File: src/rtl/uart_cmd_master.sv
// Host-side initiator for the UART command protocol: serialises one command into frame bytes
// for a UART transmitter, then gathers response bytes from a UART receiver.
module uart_cmd_master #(
   parameter int unsigned DATA_WIDTH     = 8,
   parameter int unsigned ADDR_WIDTH     = 4,
   parameter int unsigned ALU_FUN_WIDTH  = 4,
   parameter int unsigned TIMEOUT_CYCLES = 4096
) (
   input  logic                      i_CLK,
   input  logic                      i_RST,
   input  logic                      i_CMD_VALID,
   output logic                      o_CMD_READY,
   input  logic [1:0]                i_CMD_TYPE,
   input  logic [ADDR_WIDTH-1:0]     i_ADDR,
   input  logic [DATA_WIDTH-1:0]     i_WR_DATA,
   input  logic [DATA_WIDTH-1:0]     i_OP_A,
   input  logic [DATA_WIDTH-1:0]     i_OP_B,
   input  logic [ALU_FUN_WIDTH-1:0]  i_ALU_FUN,
   output logic [DATA_WIDTH-1:0]     o_TX_P_DATA,
   output logic                      o_TX_D_VLD,
   input  logic                      i_TX_BUSY,
   input  logic [DATA_WIDTH-1:0]     i_RX_P_DATA,
   input  logic                      i_RX_D_VLD,
   output logic [2*DATA_WIDTH-1:0]   o_RSP_DATA,
   output logic                      o_RSP_VALID,
   output logic                      o_TIMEOUT,
   output logic                      o_BUSY
);

   localparam int unsigned TimerW = (TIMEOUT_CYCLES > 1) ? $clog2(TIMEOUT_CYCLES) : 1;
   localparam logic [TimerW-1:0] TimerLast = TimerW'(TIMEOUT_CYCLES - 1);
   localparam logic [TimerW-1:0] TimerOne  = TimerW'(1);

   localparam logic [1:0] CmdRfWr   = 2'd0;
   localparam logic [1:0] CmdRfRd   = 2'd1;
   localparam logic [1:0] CmdAluOp  = 2'd2;
   localparam logic [1:0] CmdAluNop = 2'd3;

   localparam logic [DATA_WIDTH-1:0] SyncRfWr   = DATA_WIDTH'(8'hAA);
   localparam logic [DATA_WIDTH-1:0] SyncRfRd   = DATA_WIDTH'(8'hBB);
   localparam logic [DATA_WIDTH-1:0] SyncAluOp  = DATA_WIDTH'(8'hCC);
   localparam logic [DATA_WIDTH-1:0] SyncAluNop = DATA_WIDTH'(8'hDD);

   typedef enum logic [2:0] {
      StIdle,
      StSend,
      StWaitHi,
      StWaitLo,
      StRecv,
      StResp,
      StAbort
   } state_e;

   state_e                         state_q, state_d;
   logic [3:0][DATA_WIDTH-1:0]     frame_q, frame_d;
   logic [1:0]                     last_idx_q, last_idx_d;
   logic [1:0]                     rsp_len_q, rsp_len_d;
   logic [1:0]                     idx_q;
   logic                           rsp_idx_q;
   logic [TimerW-1:0]              timer_q;
   logic [DATA_WIDTH-1:0]          tx_data_q;
   logic                           tx_vld_q;
   logic [2*DATA_WIDTH-1:0]        rsp_data_q;

   logic accept, tx_fire, rx_take, timer_exp, frame_last, rsp_last;
   logic timer_clr, timer_run, recv_entry;

   assign accept     = (state_q == StIdle) && i_CMD_VALID;
   assign tx_fire    = (state_q == StSend) && !i_TX_BUSY;
   assign rx_take    = (state_q == StRecv) && i_RX_D_VLD;
   assign timer_exp  = (timer_q == TimerLast);
   assign frame_last = (idx_q == last_idx_q);
   assign rsp_last   = (({1'b0, rsp_idx_q} + 2'd1) == rsp_len_q);
   assign recv_entry = (state_d == StRecv) && (state_q != StRecv);
   assign timer_run  = (state_q == StWaitHi) || (state_q == StRecv);
   assign timer_clr  = ((state_d == StWaitHi) && (state_q != StWaitHi)) || recv_entry || rx_take;

   // Whole frame is built at accept time so command inputs are free afterwards.
   always_comb begin
      frame_d    = '0;
      last_idx_d = 2'd0;
      rsp_len_d  = 2'd0;
      unique case (i_CMD_TYPE)
         CmdRfWr: begin
            frame_d[0] = SyncRfWr;
            frame_d[1] = DATA_WIDTH'(i_ADDR);
            frame_d[2] = i_WR_DATA;
            last_idx_d = 2'd2;
            rsp_len_d  = 2'd0;
         end
         CmdRfRd: begin
            frame_d[0] = SyncRfRd;
            frame_d[1] = DATA_WIDTH'(i_ADDR);
            last_idx_d = 2'd1;
            rsp_len_d  = 2'd1;
         end
         CmdAluOp: begin
            frame_d[0] = SyncAluOp;
            frame_d[1] = i_OP_A;
            frame_d[2] = i_OP_B;
            frame_d[3] = DATA_WIDTH'(i_ALU_FUN);
            last_idx_d = 2'd3;
            rsp_len_d  = 2'd2;
         end
         CmdAluNop: begin
            frame_d[0] = SyncAluNop;
            frame_d[1] = DATA_WIDTH'(i_ALU_FUN);
            last_idx_d = 2'd1;
            rsp_len_d  = 2'd2;
         end
         default: ;
      endcase
   end

   always_ff @(posedge i_CLK or negedge i_RST) begin
      if (!i_RST) begin
         state_q <= StIdle;
      end else begin
         state_q <= state_d;
      end
   end

   always_comb begin
      state_d = state_q;
      case (state_q)
         StIdle:   if (i_CMD_VALID) state_d = StSend;
         StSend:   if (!i_TX_BUSY) state_d = StWaitHi;
         StWaitHi: begin
            if (i_TX_BUSY) begin
               state_d = StWaitLo;
            end else if (timer_exp) begin
               state_d = StAbort;
            end
         end
         StWaitLo: begin
            if (!i_TX_BUSY) begin
               if (!frame_last) begin
                  state_d = StSend;
               end else if (rsp_len_q == 2'd0) begin
                  state_d = StIdle;
               end else begin
                  state_d = StRecv;
               end
            end
         end
         StRecv: begin
            // An RX byte wins over a same-cycle timer expiry.
            if (i_RX_D_VLD) begin
               if (rsp_last) state_d = StResp;
            end else if (timer_exp) begin
               state_d = StAbort;
            end
         end
         StResp:   state_d = StIdle;
         StAbort:  state_d = StIdle;
         default:  state_d = StIdle;
      endcase
   end

   always_comb begin
      o_CMD_READY = (state_q == StIdle);
      o_BUSY      = (state_q != StIdle);
      o_RSP_VALID = (state_q == StResp);
      o_TIMEOUT   = (state_q == StAbort);
      o_TX_D_VLD  = tx_vld_q;
      o_TX_P_DATA = tx_data_q;
      o_RSP_DATA  = rsp_data_q;
   end

   always_ff @(posedge i_CLK or negedge i_RST) begin
      if (!i_RST) begin
         frame_q    <= '0;
         last_idx_q <= 2'd0;
         rsp_len_q  <= 2'd0;
         idx_q      <= 2'd0;
         rsp_idx_q  <= 1'b0;
         timer_q    <= '0;
         tx_data_q  <= '0;
         tx_vld_q   <= 1'b0;
         rsp_data_q <= '0;
      end else begin
         tx_vld_q <= tx_fire;
         if (tx_fire) begin
            tx_data_q <= frame_q[idx_q];
         end

         if (accept) begin
            frame_q    <= frame_d;
            last_idx_q <= last_idx_d;
            rsp_len_q  <= rsp_len_d;
            idx_q      <= 2'd0;
         end else if ((state_q == StWaitLo) && !i_TX_BUSY && !frame_last) begin
            idx_q <= idx_q + 2'd1;
         end

         if (timer_clr) begin
            timer_q <= '0;
         end else if (timer_run) begin
            timer_q <= timer_q + TimerOne;
         end

         if (recv_entry) begin
            rsp_data_q <= '0;
            rsp_idx_q  <= 1'b0;
         end else if (rx_take) begin
            if (rsp_idx_q) begin
               rsp_data_q[2*DATA_WIDTH-1:DATA_WIDTH] <= i_RX_P_DATA;
            end else begin
               rsp_data_q[DATA_WIDTH-1:0] <= i_RX_P_DATA;
            end
            rsp_idx_q <= ~rsp_idx_q;
         end
      end
   end

endmodule

File: config.mk
export PLATFORM = asap7
export DESIGN_NAME = uart_cmd_master
export DESIGN_NICKNAME = d
export VERILOG_FILES = /design/src/rtl/uart_cmd_master.sv
export SDC_FILE = /design/constraint.sdc
export NUM_CORES = 1
export LEC_CHECK = 0
export ABC_AREA = 1
export BUFFER_PORTS_ARGS = -buffer_cell BUFx3_ASAP7_75t_R
export CORE_ASPECT_RATIO = 1.2
export CORE_MARGIN = 3
export CORE_UTILIZATION = 62
export CORNER = TC
export DETAILED_ROUTE_END_ITERATION = 8
export PLACE_DENSITY_LB_ADDON = 0.08
export SYNTH_ARGS = -nofsm -noshare
export SYNTH_HDL_FRONTEND = slang
export SYNTH_SLANG_ARGS = --single-unit
File: constraint.sdc
# times in ps, capacitances in fF
create_clock -name i_CLK -period 640 [get_ports i_CLK]
set_input_delay 32 -clock i_CLK [delete_from_list [all_inputs] [get_ports i_CLK]]
set_output_delay 32 -clock i_CLK [all_outputs]
set_load 5 [all_outputs]
# == After elaboration in Yosys (flattened, before gate mapping) ==
# Index checks and enable logic that the tools add are counted.
# classes
muxes,27
eq_ne,17
n_lt_le_gt_ge,1
n_bitwise,1
n_reduce_logical,24
addsub,3
# op_table
operator,n
$pmux W16 S4,1
$mux W16,2
$mux W3,9
$mux W12,2
$mux W8,3
$bmux W8 S2,1
$pmux W8 S2,1
$pmux W3 S5,1
$add A12 B1 Y12 const B,1
$eq A12 B12 Y1 const B,1
$eq A3 B3 Y1 const B,4
$pmux W2 S3,2
$eq A3 B2 Y1 const B,3
$reduce_bool A2 Y1,4
$logic_and A1 B1 Y1,7
$eq A2 B2 Y1,2
$eq A2 B2 Y1 const B,2
$logic_not A2 Y1,2
$mux W2,2
$mux W4,1
$reduce_and A2 Y1,2
$reduce_or A2 Y1,2
$eq A3 B1 Y1 const B,1
$logic_not A3 Y1,1
other kinds (12),16
# totals
word_cells,87
regBits,79
output_inout_bits,29

# == Depth between registers and ports, before layout ==
# Gate-level depths: netlist (run 1).
# depth
depth_word,10
ltp_mapped,9
depth_no_buf,8

# == Worst setup path before layout (run 1) ==
# Ideal clock, no wire load.
# synth_path
path_kind,reg2reg
from,register state_q[0]
to,register state_q[0]
path_stages_with_launch,8
setup_slack_ps,361.2
t_arrival_ps,256.9
setup_ps,21.9
required_time_ps,618.1
cell_sequence,DFFASRHQNx1 -> INVx2 -> AND4x2 -> INVx2 -> BUFx3 -> OAI21x1 -> NOR2x1 -> AOI21x1
# synth_between
elab_chain_cells,3
# synth_lines
element,line,rtl
"start, declared",54,"state_e state_q, state_d;"
"start signal, assigned",117,state_q <= StIdle;
"start signal, assigned",119,state_q <= state_d;
"$mux W3, on equally long branches","131, 150, 149",
"$mux W3, on equally long branches","148, 129",
$pmux W3 S5 *,125,case (state_q)
net state_d[0],54,
# Mark *: on every way through the listed nets, which the timed path passes. The rest lies on a longest branch.
# A chain may end at the register's enable or synchronous reset.

# == Worst setup path in the final report (run 1) ==
# layout_path
from,register state_q[1]
to,register idx_q[1]
# layout_between
elab_chain_cells,4
# layout_lines
element,line,rtl
$eq A3 B2 Y1,192,end else if ((state_q == StWaitLo) && !i_TX_BUSY && !frame_last) begin
$logic_and A1 B1 Y1 (2 in a row),192,
$reduce_bool A2 Y1 (no line),-,
"end signal, assigned",193,idx_q <= idx_q + 2'd1;
"end, declared",58,logic [1:0] idx_q;
# Several ways; a longest one is shown, not always the timed one.

==> flow_metrics.env, run 1 <==
export IMPL_dp_hpwl_um=1004
export IMPL_tns_ps=0
export IMPL_grt_pass1_wl_um=2084
export IMPL_drt_iter0_drc=108
export IMPL_worstPathRequired_ps=704
export IMPL_grt_ovfl_total=0
export IMPL_period_minus_slack_ps=382.4
export IMPL_p_per_area_nw_per_um2=8947
export IMPL_ir_drop_mv=3.654
export IMPL_grt_pass1_vias=4334
export IMPL_setup_violations=0
export IMPL_drc_errors=0
export IMPL_initial_core_util_pct=64.32
export IMPL_crit_path_end_kind="flip-flop"
export IMPL_worstSkewPairLatency_ps=66
export IMPL_fin_util_pct=80.93
export IMPL_vias=4455
export IMPL_finalPower_mw=0.6876
export IMPL_fin_worst_skew_ps=5.719
export IMPL_tightest_slew_ps=220.7
export IMPL_rsz0062_at_grt="no"
export IMPL_grt_max_degree=71
export IMPL_ys_warn_count=1
export IMPL_clock_fmax_ghz=2.615
export IMPL_nets=676
export IMPL_drive_above_1_share_pct=33.91
export IMPL_ys_seq_area_share_pct=43.45
export IMPL_seq_power_share_pct=35.0
export IMPL_io_pins=76
export IMPL_cts_root_buf="BUFx2"
export IMPL_yosysTopAreaCell="DFFASRHQNx1"
export IMPL_internal_power_mw=0.3777
export IMPL_ys_ff_latch=70
export IMPL_cp_max_fo=34
export IMPL_numCtsBuffers=9
export IMPL_row_count=39
export IMPL_grtUsageTotal_pct=6.263
export IMPL_htree_num_levels=3
export IMPL_netlist_area_um2=61.08
export IMPL_slew_headroom_pct=31.02
export IMPL_synth_top_area_share_pct=43.45
export IMPL_power_frac_clock_pct=12.2
export IMPL_synth_top_cells_by_area="DFFASRHQNx1 (43%), NAND2x1 (8.0%), NOR2x1 (6.2%), AOI21x1 (4.4%), AO21x1 (4.3%)"
export IMPL_hold_viol_final=0
export IMPL_syn_avg_cell_area_um2=0.1404
export IMPL_postSynthCellCount=435
export IMPL_via_per_inst=6.257
export IMPL_cts_sinks=70
export IMPL_synth_async_reset_ratio_pct=100.0
export IMPL_area_growth_pct=25.83
export IMPL_worstSetupStartpointType="flip-flop"
export IMPL_yosys_top_cells_count="DFFASRHQNx1 (70), INVx1 (58), NAND2x1 (56)"
export IMPL_core_um2=94.96
export IMPL_port_buffers=75
export IMPL_combPwrFrac_pct=52.8
export IMPL_min_period_over_period_pct=59.75
export IMPL_ys_types=37
export IMPL_p_leak_nw=54.14
export IMPL_die_w_um=15.06
export IMPL_max_cap_violations=0
export IMPL_hold_class="input port to flip-flop"
export IMPL_fin_area_um2=76.85
export IMPL_wire_per_inst_um=1.855
export IMPL_postPlaceCellArea_um2=71.31
export IMPL_gp_congestion=0.5341
export IMPL_clkTransAtPathRegs_ps=34
export IMPL_cts_path_max_buffers=2
export IMPL_fp_dieArea_um2=254.1
export IMPL_die_y_um=16.87
export IMPL_drtAntennaViolNets=0
export IMPL_cts_tree="done"
export IMPL_arrival_ps=446
export IMPL_drv_slew=0
export IMPL_criticalPathCategory="flip-flop to flip-flop"
export IMPL_dr_pass1_iters=2
export IMPL_p_sw_share_pct=45.06
export IMPL_outcome="finished, final reports clean"
export IMPL_nFillCells=458
export IMPL_synth_ff_type="DFFASRHQNx1"
export IMPL_routed_wirelength_um=1321
export IMPL_diodes=0
export IMPL_p_sw_mw=0.3098
export IMPL_synth_most_common_cell="DFFASRHQNx1"
## metal layers
layer / vias to the layer above / global-route usage [%] / wire [um]
M1: 1733 / - / -
M2: 2464 / 10.74 / 399
M3: 215 / 13.38 / 689
M4: 43 / 3.931 / 173
M5: 0 / 2.524 / 58
M6: 0 / 0 / 0
M7: - / 0 / 0
## layout by cell type, fill, tap and decap left out, types with 2 or more instances in the layout
cell type and n:
NAND3x1 3, AO221x1 2, NOR2x2 3, AND2x2 13
BUFx8 3, AOI21x1 23, OAI21x1 21, INVx3 5
OA211x2 4, BUFx2 64, OAI22x1 6, XOR2x2 7
NAND2x1 56, NAND2x2 8, INVx1 58, TIEHIx1 70
NOR3x1 2, AOI22x1 6, BUFx3 75, OA21x2 24
AO21x1 30, INVx2 3, OR4x1 2, AND3x1 14
DFFASRHQNx1 70, NOR2x1 43, AO22x1 10
## cell type report
type | instances | area [um2] | share of cell area, %
clock buffer | 14 | 1.458 | 1.897
timing repair buffer | 129 | 10.50 | 13.66
inverter | 65 | 3.033 | 3.946
clock inverter | 2 | 0.1458 | 0.1897
tie | 70 | 3.062 | 3.984
multi-input combinational | 284 | 29.85 | 38.84
sequential | 70 | 26.54 | 34.53
tap | 78 | 2.274 | 2.960
## logic make-up (layout without fill, tap and decap cells)
kind of cell	count (synthesis)	after routing	synth area share, %
and+or+nand+nor	149	149	23.54
xor gates and xnor gates	7	7	1.838
buffers and inverters	80	210	7.615
DFF	70	70	43.45
other	1	70	0.07162
AOI/OAI and AO/OA	128	128	23.49
## power groups by stage
stage	Sequential, mW	Clock [mW]	Combinational [mW]
2_1_floorplan	0.230	0	0.310
3_3_place_gp	0.243	0	0.353
3_5_place_dp	0.245	0	0.358
4_1_cts	0.240	0.0844	0.364
5_1_grt	0.244	0.0883	0.381
6_report	0.240	0.0839	0.363
## worst paths after layout
check | start | to | slack (ps) | depth (start not counted)
max | state_q[1]$_DFF_PN0_ | idx_q[1]$_DFFE_PN0P_ | 258 | 8
min | i_CMD_TYPE[0] | last_idx_q[1]$_DFFE_PN0P_ | 9 | 4
max reg2reg | state_q[1]$_DFF_PN0_ | idx_q[1]$_DFFE_PN0P_ | 258 | 8
min reg2reg | o_RSP_DATA[6]$_DFFE_PN0P_ | o_RSP_DATA[6]$_DFFE_PN0P_ | 56 | 1
max in group asynchronous | i_RST | timer_q[0]$_DFFE_PN0P_ | 568 | 2
min in group asynchronous | i_RST | o_RSP_DATA[1]$_DFFE_PN0P_ | 11 | 2
## through the flow
| stage | setup slack (ps) | instances | hold slack [ps] |
|---|---|---|---|
| after floorplan | 361.2 | 504 | 10.84 |
| after global placement | 274.0 | 642 | 56.42 |
| after detailed placement | 267.4 | 642 | 56.76 |
| after CTS | 266.4 | 707 | 0.09529 |
| after global routing | 240.3 | 712 | 3.678 |
| final | 257.6 | 712 | 9.170 |
## critical path: stages, from the launching register on
cell and delay, ps:
DFFASRHQNx1 97, NAND2x2 35, INVx2 19, NAND2x2 21, NOR2x2 65, INVx3 59, OAI21x1 33, NAND2x1 24
OAI21x1 13
## what timing repair did
action,4_1_cts,5_1_grt
hold endpoints to repair,37,6
setup buffers,0,0
hold buffers,49,5
resized for setup,0,0
## sequential cells by signal, indices dropped and copies added, names as in the netlist
register	count
last_idx_q	2
o_TX_P_DATA	8
o_TX_D_VLD	1
state_q	3
frame_q	23
rsp_len_q	2
timer_q	12
rsp_idx_q	1
o_RSP_DATA	16
idx_q	2
Note: power is estimated with default switching activity, not from simulation.
==> run 2: changes to the inputs <==
--- a/config.mk
+++ b/config.mk
@@ -9,7 +9,7 @@
 export BUFFER_PORTS_ARGS = -buffer_cell BUFx3_ASAP7_75t_R
 export CORE_ASPECT_RATIO = 1.2
 export CORE_MARGIN = 3
-export CORE_UTILIZATION = 62
+export CORE_UTILIZATION = 58
 export CORNER = TC
 export DETAILED_ROUTE_END_ITERATION = 8
 export PLACE_DENSITY_LB_ADDON = 0.08
==> constraint.sdc (replaced) <==
# times in ps, capacitances in fF
create_clock -name i_CLK -period 400 [get_ports i_CLK]
set_input_delay 20 -clock i_CLK [delete_from_list [all_inputs] [get_ports i_CLK]]
set_output_delay 20 -clock i_CLK [all_outputs]
set_load 5 [all_outputs]
==> run 2 against run 1 <==
Compared with the run above: the flow now finishes with violations (negative hold slack); worst hold slack worse by 26 ps; non-clock buffer count grew 4; fmax rose by 16%; largest cell class unchanged; largest power group unchanged.
==> flow_metrics.env, run 2 (synthesis results as in run 1) <==
export IMPL_dp_hpwl_um=1017
export IMPL_m4RoutedLength_um=192
export IMPL_nets=680
export IMPL_period_minus_slack_ps=329.6
export IMPL_min_period_over_period_pct=82.39
export IMPL_hold_class="input port to asynchronous set/reset pin"
export IMPL_htree_num_levels=3
export IMPL_largest_register_ffs=23
export IMPL_cts_sinks=70
export IMPL_grt_ovfl_total=0
export IMPL_top_register="frame_q"
export IMPL_wl_m2_um=388
export IMPL_drt_iter0_drc=90
export IMPL_die_w_um=15.37
export IMPL_drtAntennaViolNets=0
export IMPL_grtUsageTotal_pct=6.098
export IMPL_fin_hold_ws_ps=-16.41
export IMPL_cts_tree="done"
export IMPL_setup_violations=0
export IMPL_wire_per_inst_um=1.850
export IMPL_fin_area_um2=77.51
export IMPL_port_buffers=75
export IMPL_area_growth_pct=26.90
export IMPL_finalPower_mw=1.122
export IMPL_cts_resized_gates=0
export IMPL_row_count=40
export IMPL_clkTransAtPathRegs_ps=22
export IMPL_fin_worst_skew_ps=3.765
export IMPL_wl_m3_um=696
export IMPL_drc_errors=0
export IMPL_ir_drop_mv=5.445
export IMPL_vias=4400
export IMPL_hold_buffers=54
export IMPL_reg2regPathDepth=6
export IMPL_clock_fmax_ghz=3.034
export IMPL_gp_congestion=0.5407
export IMPL_core_um2=100.9
export IMPL_drive_above_1_share_pct=34.33
export IMPL_rsz0062_at_grt="no"
export IMPL_grt_max_degree=71
export IMPL_cts_path_max_buffers=2
export IMPL_worstSkewPairLatency_ps=63
export IMPL_outcome="complete, but fails checks"
export IMPL_cp_max_fo=12
export IMPL_postCtsSetupBuffers=0
export IMPL_diodes=0
export IMPL_max_cap_violations=0
export IMPL_p_leak_nw=55.10
export IMPL_via_per_inst=6.128
export IMPL_cts_root_buf="BUFx4"
export IMPL_drv_slew=0
export IMPL_final_common_cell="BUFx3"
export IMPL_arrival_ps=375
export IMPL_instances_no_fill=718
export IMPL_initial_core_util_pct=60.53
export IMPL_dr_pass1_iters=4
export IMPL_hold_viol_final=16
export IMPL_tightest_slew_ps=282.4
export IMPL_io_pins=76
export IMPL_die_y_um=17.24
export IMPL_postPlaceCellArea_um2=71.63
export IMPL_grt_pass1_wl_um=2079
export IMPL_worstSetupStartpointType="flip-flop"
export IMPL_numCtsBuffers=9
export IMPL_p_per_area_nw_per_um2=14470
export IMPL_tns_ps=0
export IMPL_dp_cells=647
export IMPL_slew_headroom_pct=11.76
export IMPL_routed_wirelength_um=1328
export IMPL_mostFrequentLayoutCells="BUFx3 (78), DFFASRHQNx1 (70), TIEHIx1 (70), INVx1 (58)"
export IMPL_crit_path_end_kind="flip-flop"
export IMPL_fp_dieArea_um2=264.9
export IMPL_criticalPathCategory="flip-flop to flip-flop"
export IMPL_worstPathRequired_ps=445
export IMPL_violations="negative hold slack"
export IMPL_grt_pass1_vias=4214
-- run 2: cell types whose count changed in the layout (fill, tap and decap cells not counted), sizes merged --
cell,before,now
BUF,143,147
-- run 2: final timing paths --
path                                        start                         end  slack (ps)
setup / recovery             state_q[0]$_DFF_PN0_      timer_q[7]$_DFFE_PN0P_          70
hold / removal                              i_RST   o_RSP_DATA[7]$_DFFE_PN0P_         -16
setup reg to reg             state_q[0]$_DFF_PN0_      timer_q[7]$_DFFE_PN0P_          70
hold reg to reg            frame_q[3]$_DFFE_PN0P_      frame_q[3]$_DFFE_PN0P_          56
max in group asynchronous                   i_RST  o_RSP_DATA[12]$_DFFE_PN0P_         325
min in group i_CLK                      i_OP_A[4]     frame_q[12]$_DFFE_PN0P_           2
-- run 2: critical path: stages, from the launching register on --
cell         delay [ps]
DFFASRHQNx1          91
INVx2                29
AND4x2               55
INVx2                32
OAI21x1              66
AOI21x1              22
NOR2x1               13
-- run 2: final cells by class --
| cell class | instances | area, um2 |
|---|---|---|
| Multi-Input combinational cell | 284 | 29.85 |
| Sequential cell | 70 | 26.54 |
| Fill cell | 535 | 23.39 |
| Timing Repair Buffer | 133 | 10.83 |
| Tie cell | 70 | 3.062 |
| Inverter | 65 | 3.033 |
| Tap cell | 80 | 2.333 |
| Clock buffer | 14 | 1.720 |
| Clock inverter | 2 | 0.1458 |
-- run 2: report_power, final --
group	internal, mW	leakage, nW	switching [mW]
logic	0.239	41.1	0.351
clock network	0.0800	2.32	0.0716
registers	0.307	11.6	0.0726
-- run 2: routing by layer --
layer,share of wire (%),vias up,GRT usage [%]
M4,14,47,3.917
M6,0,0,0
M5,3.8,0,2.161
M2,29,2353,10.44
M1,-,1741,-
M3,52,259,13.14
M7,0,-,0
-- run 2: stage by stage --
| stage | hold WS [ps] | utilization (%) | worst slack [ps] |
|---|---|---|---|
| final | -16.41 | 76.82 | 70.44 |
| after global routing | 0.1735 | 76.82 | 59.92 |
| after CTS | 1.339 | 76.75 | 71.02 |
| after detailed placement | 44.63 | 71.00 | 71.19 |
| after global placement | 44.64 | 71.00 | 75.05 |
| after floorplan | -1.163 | - | 121.2 |
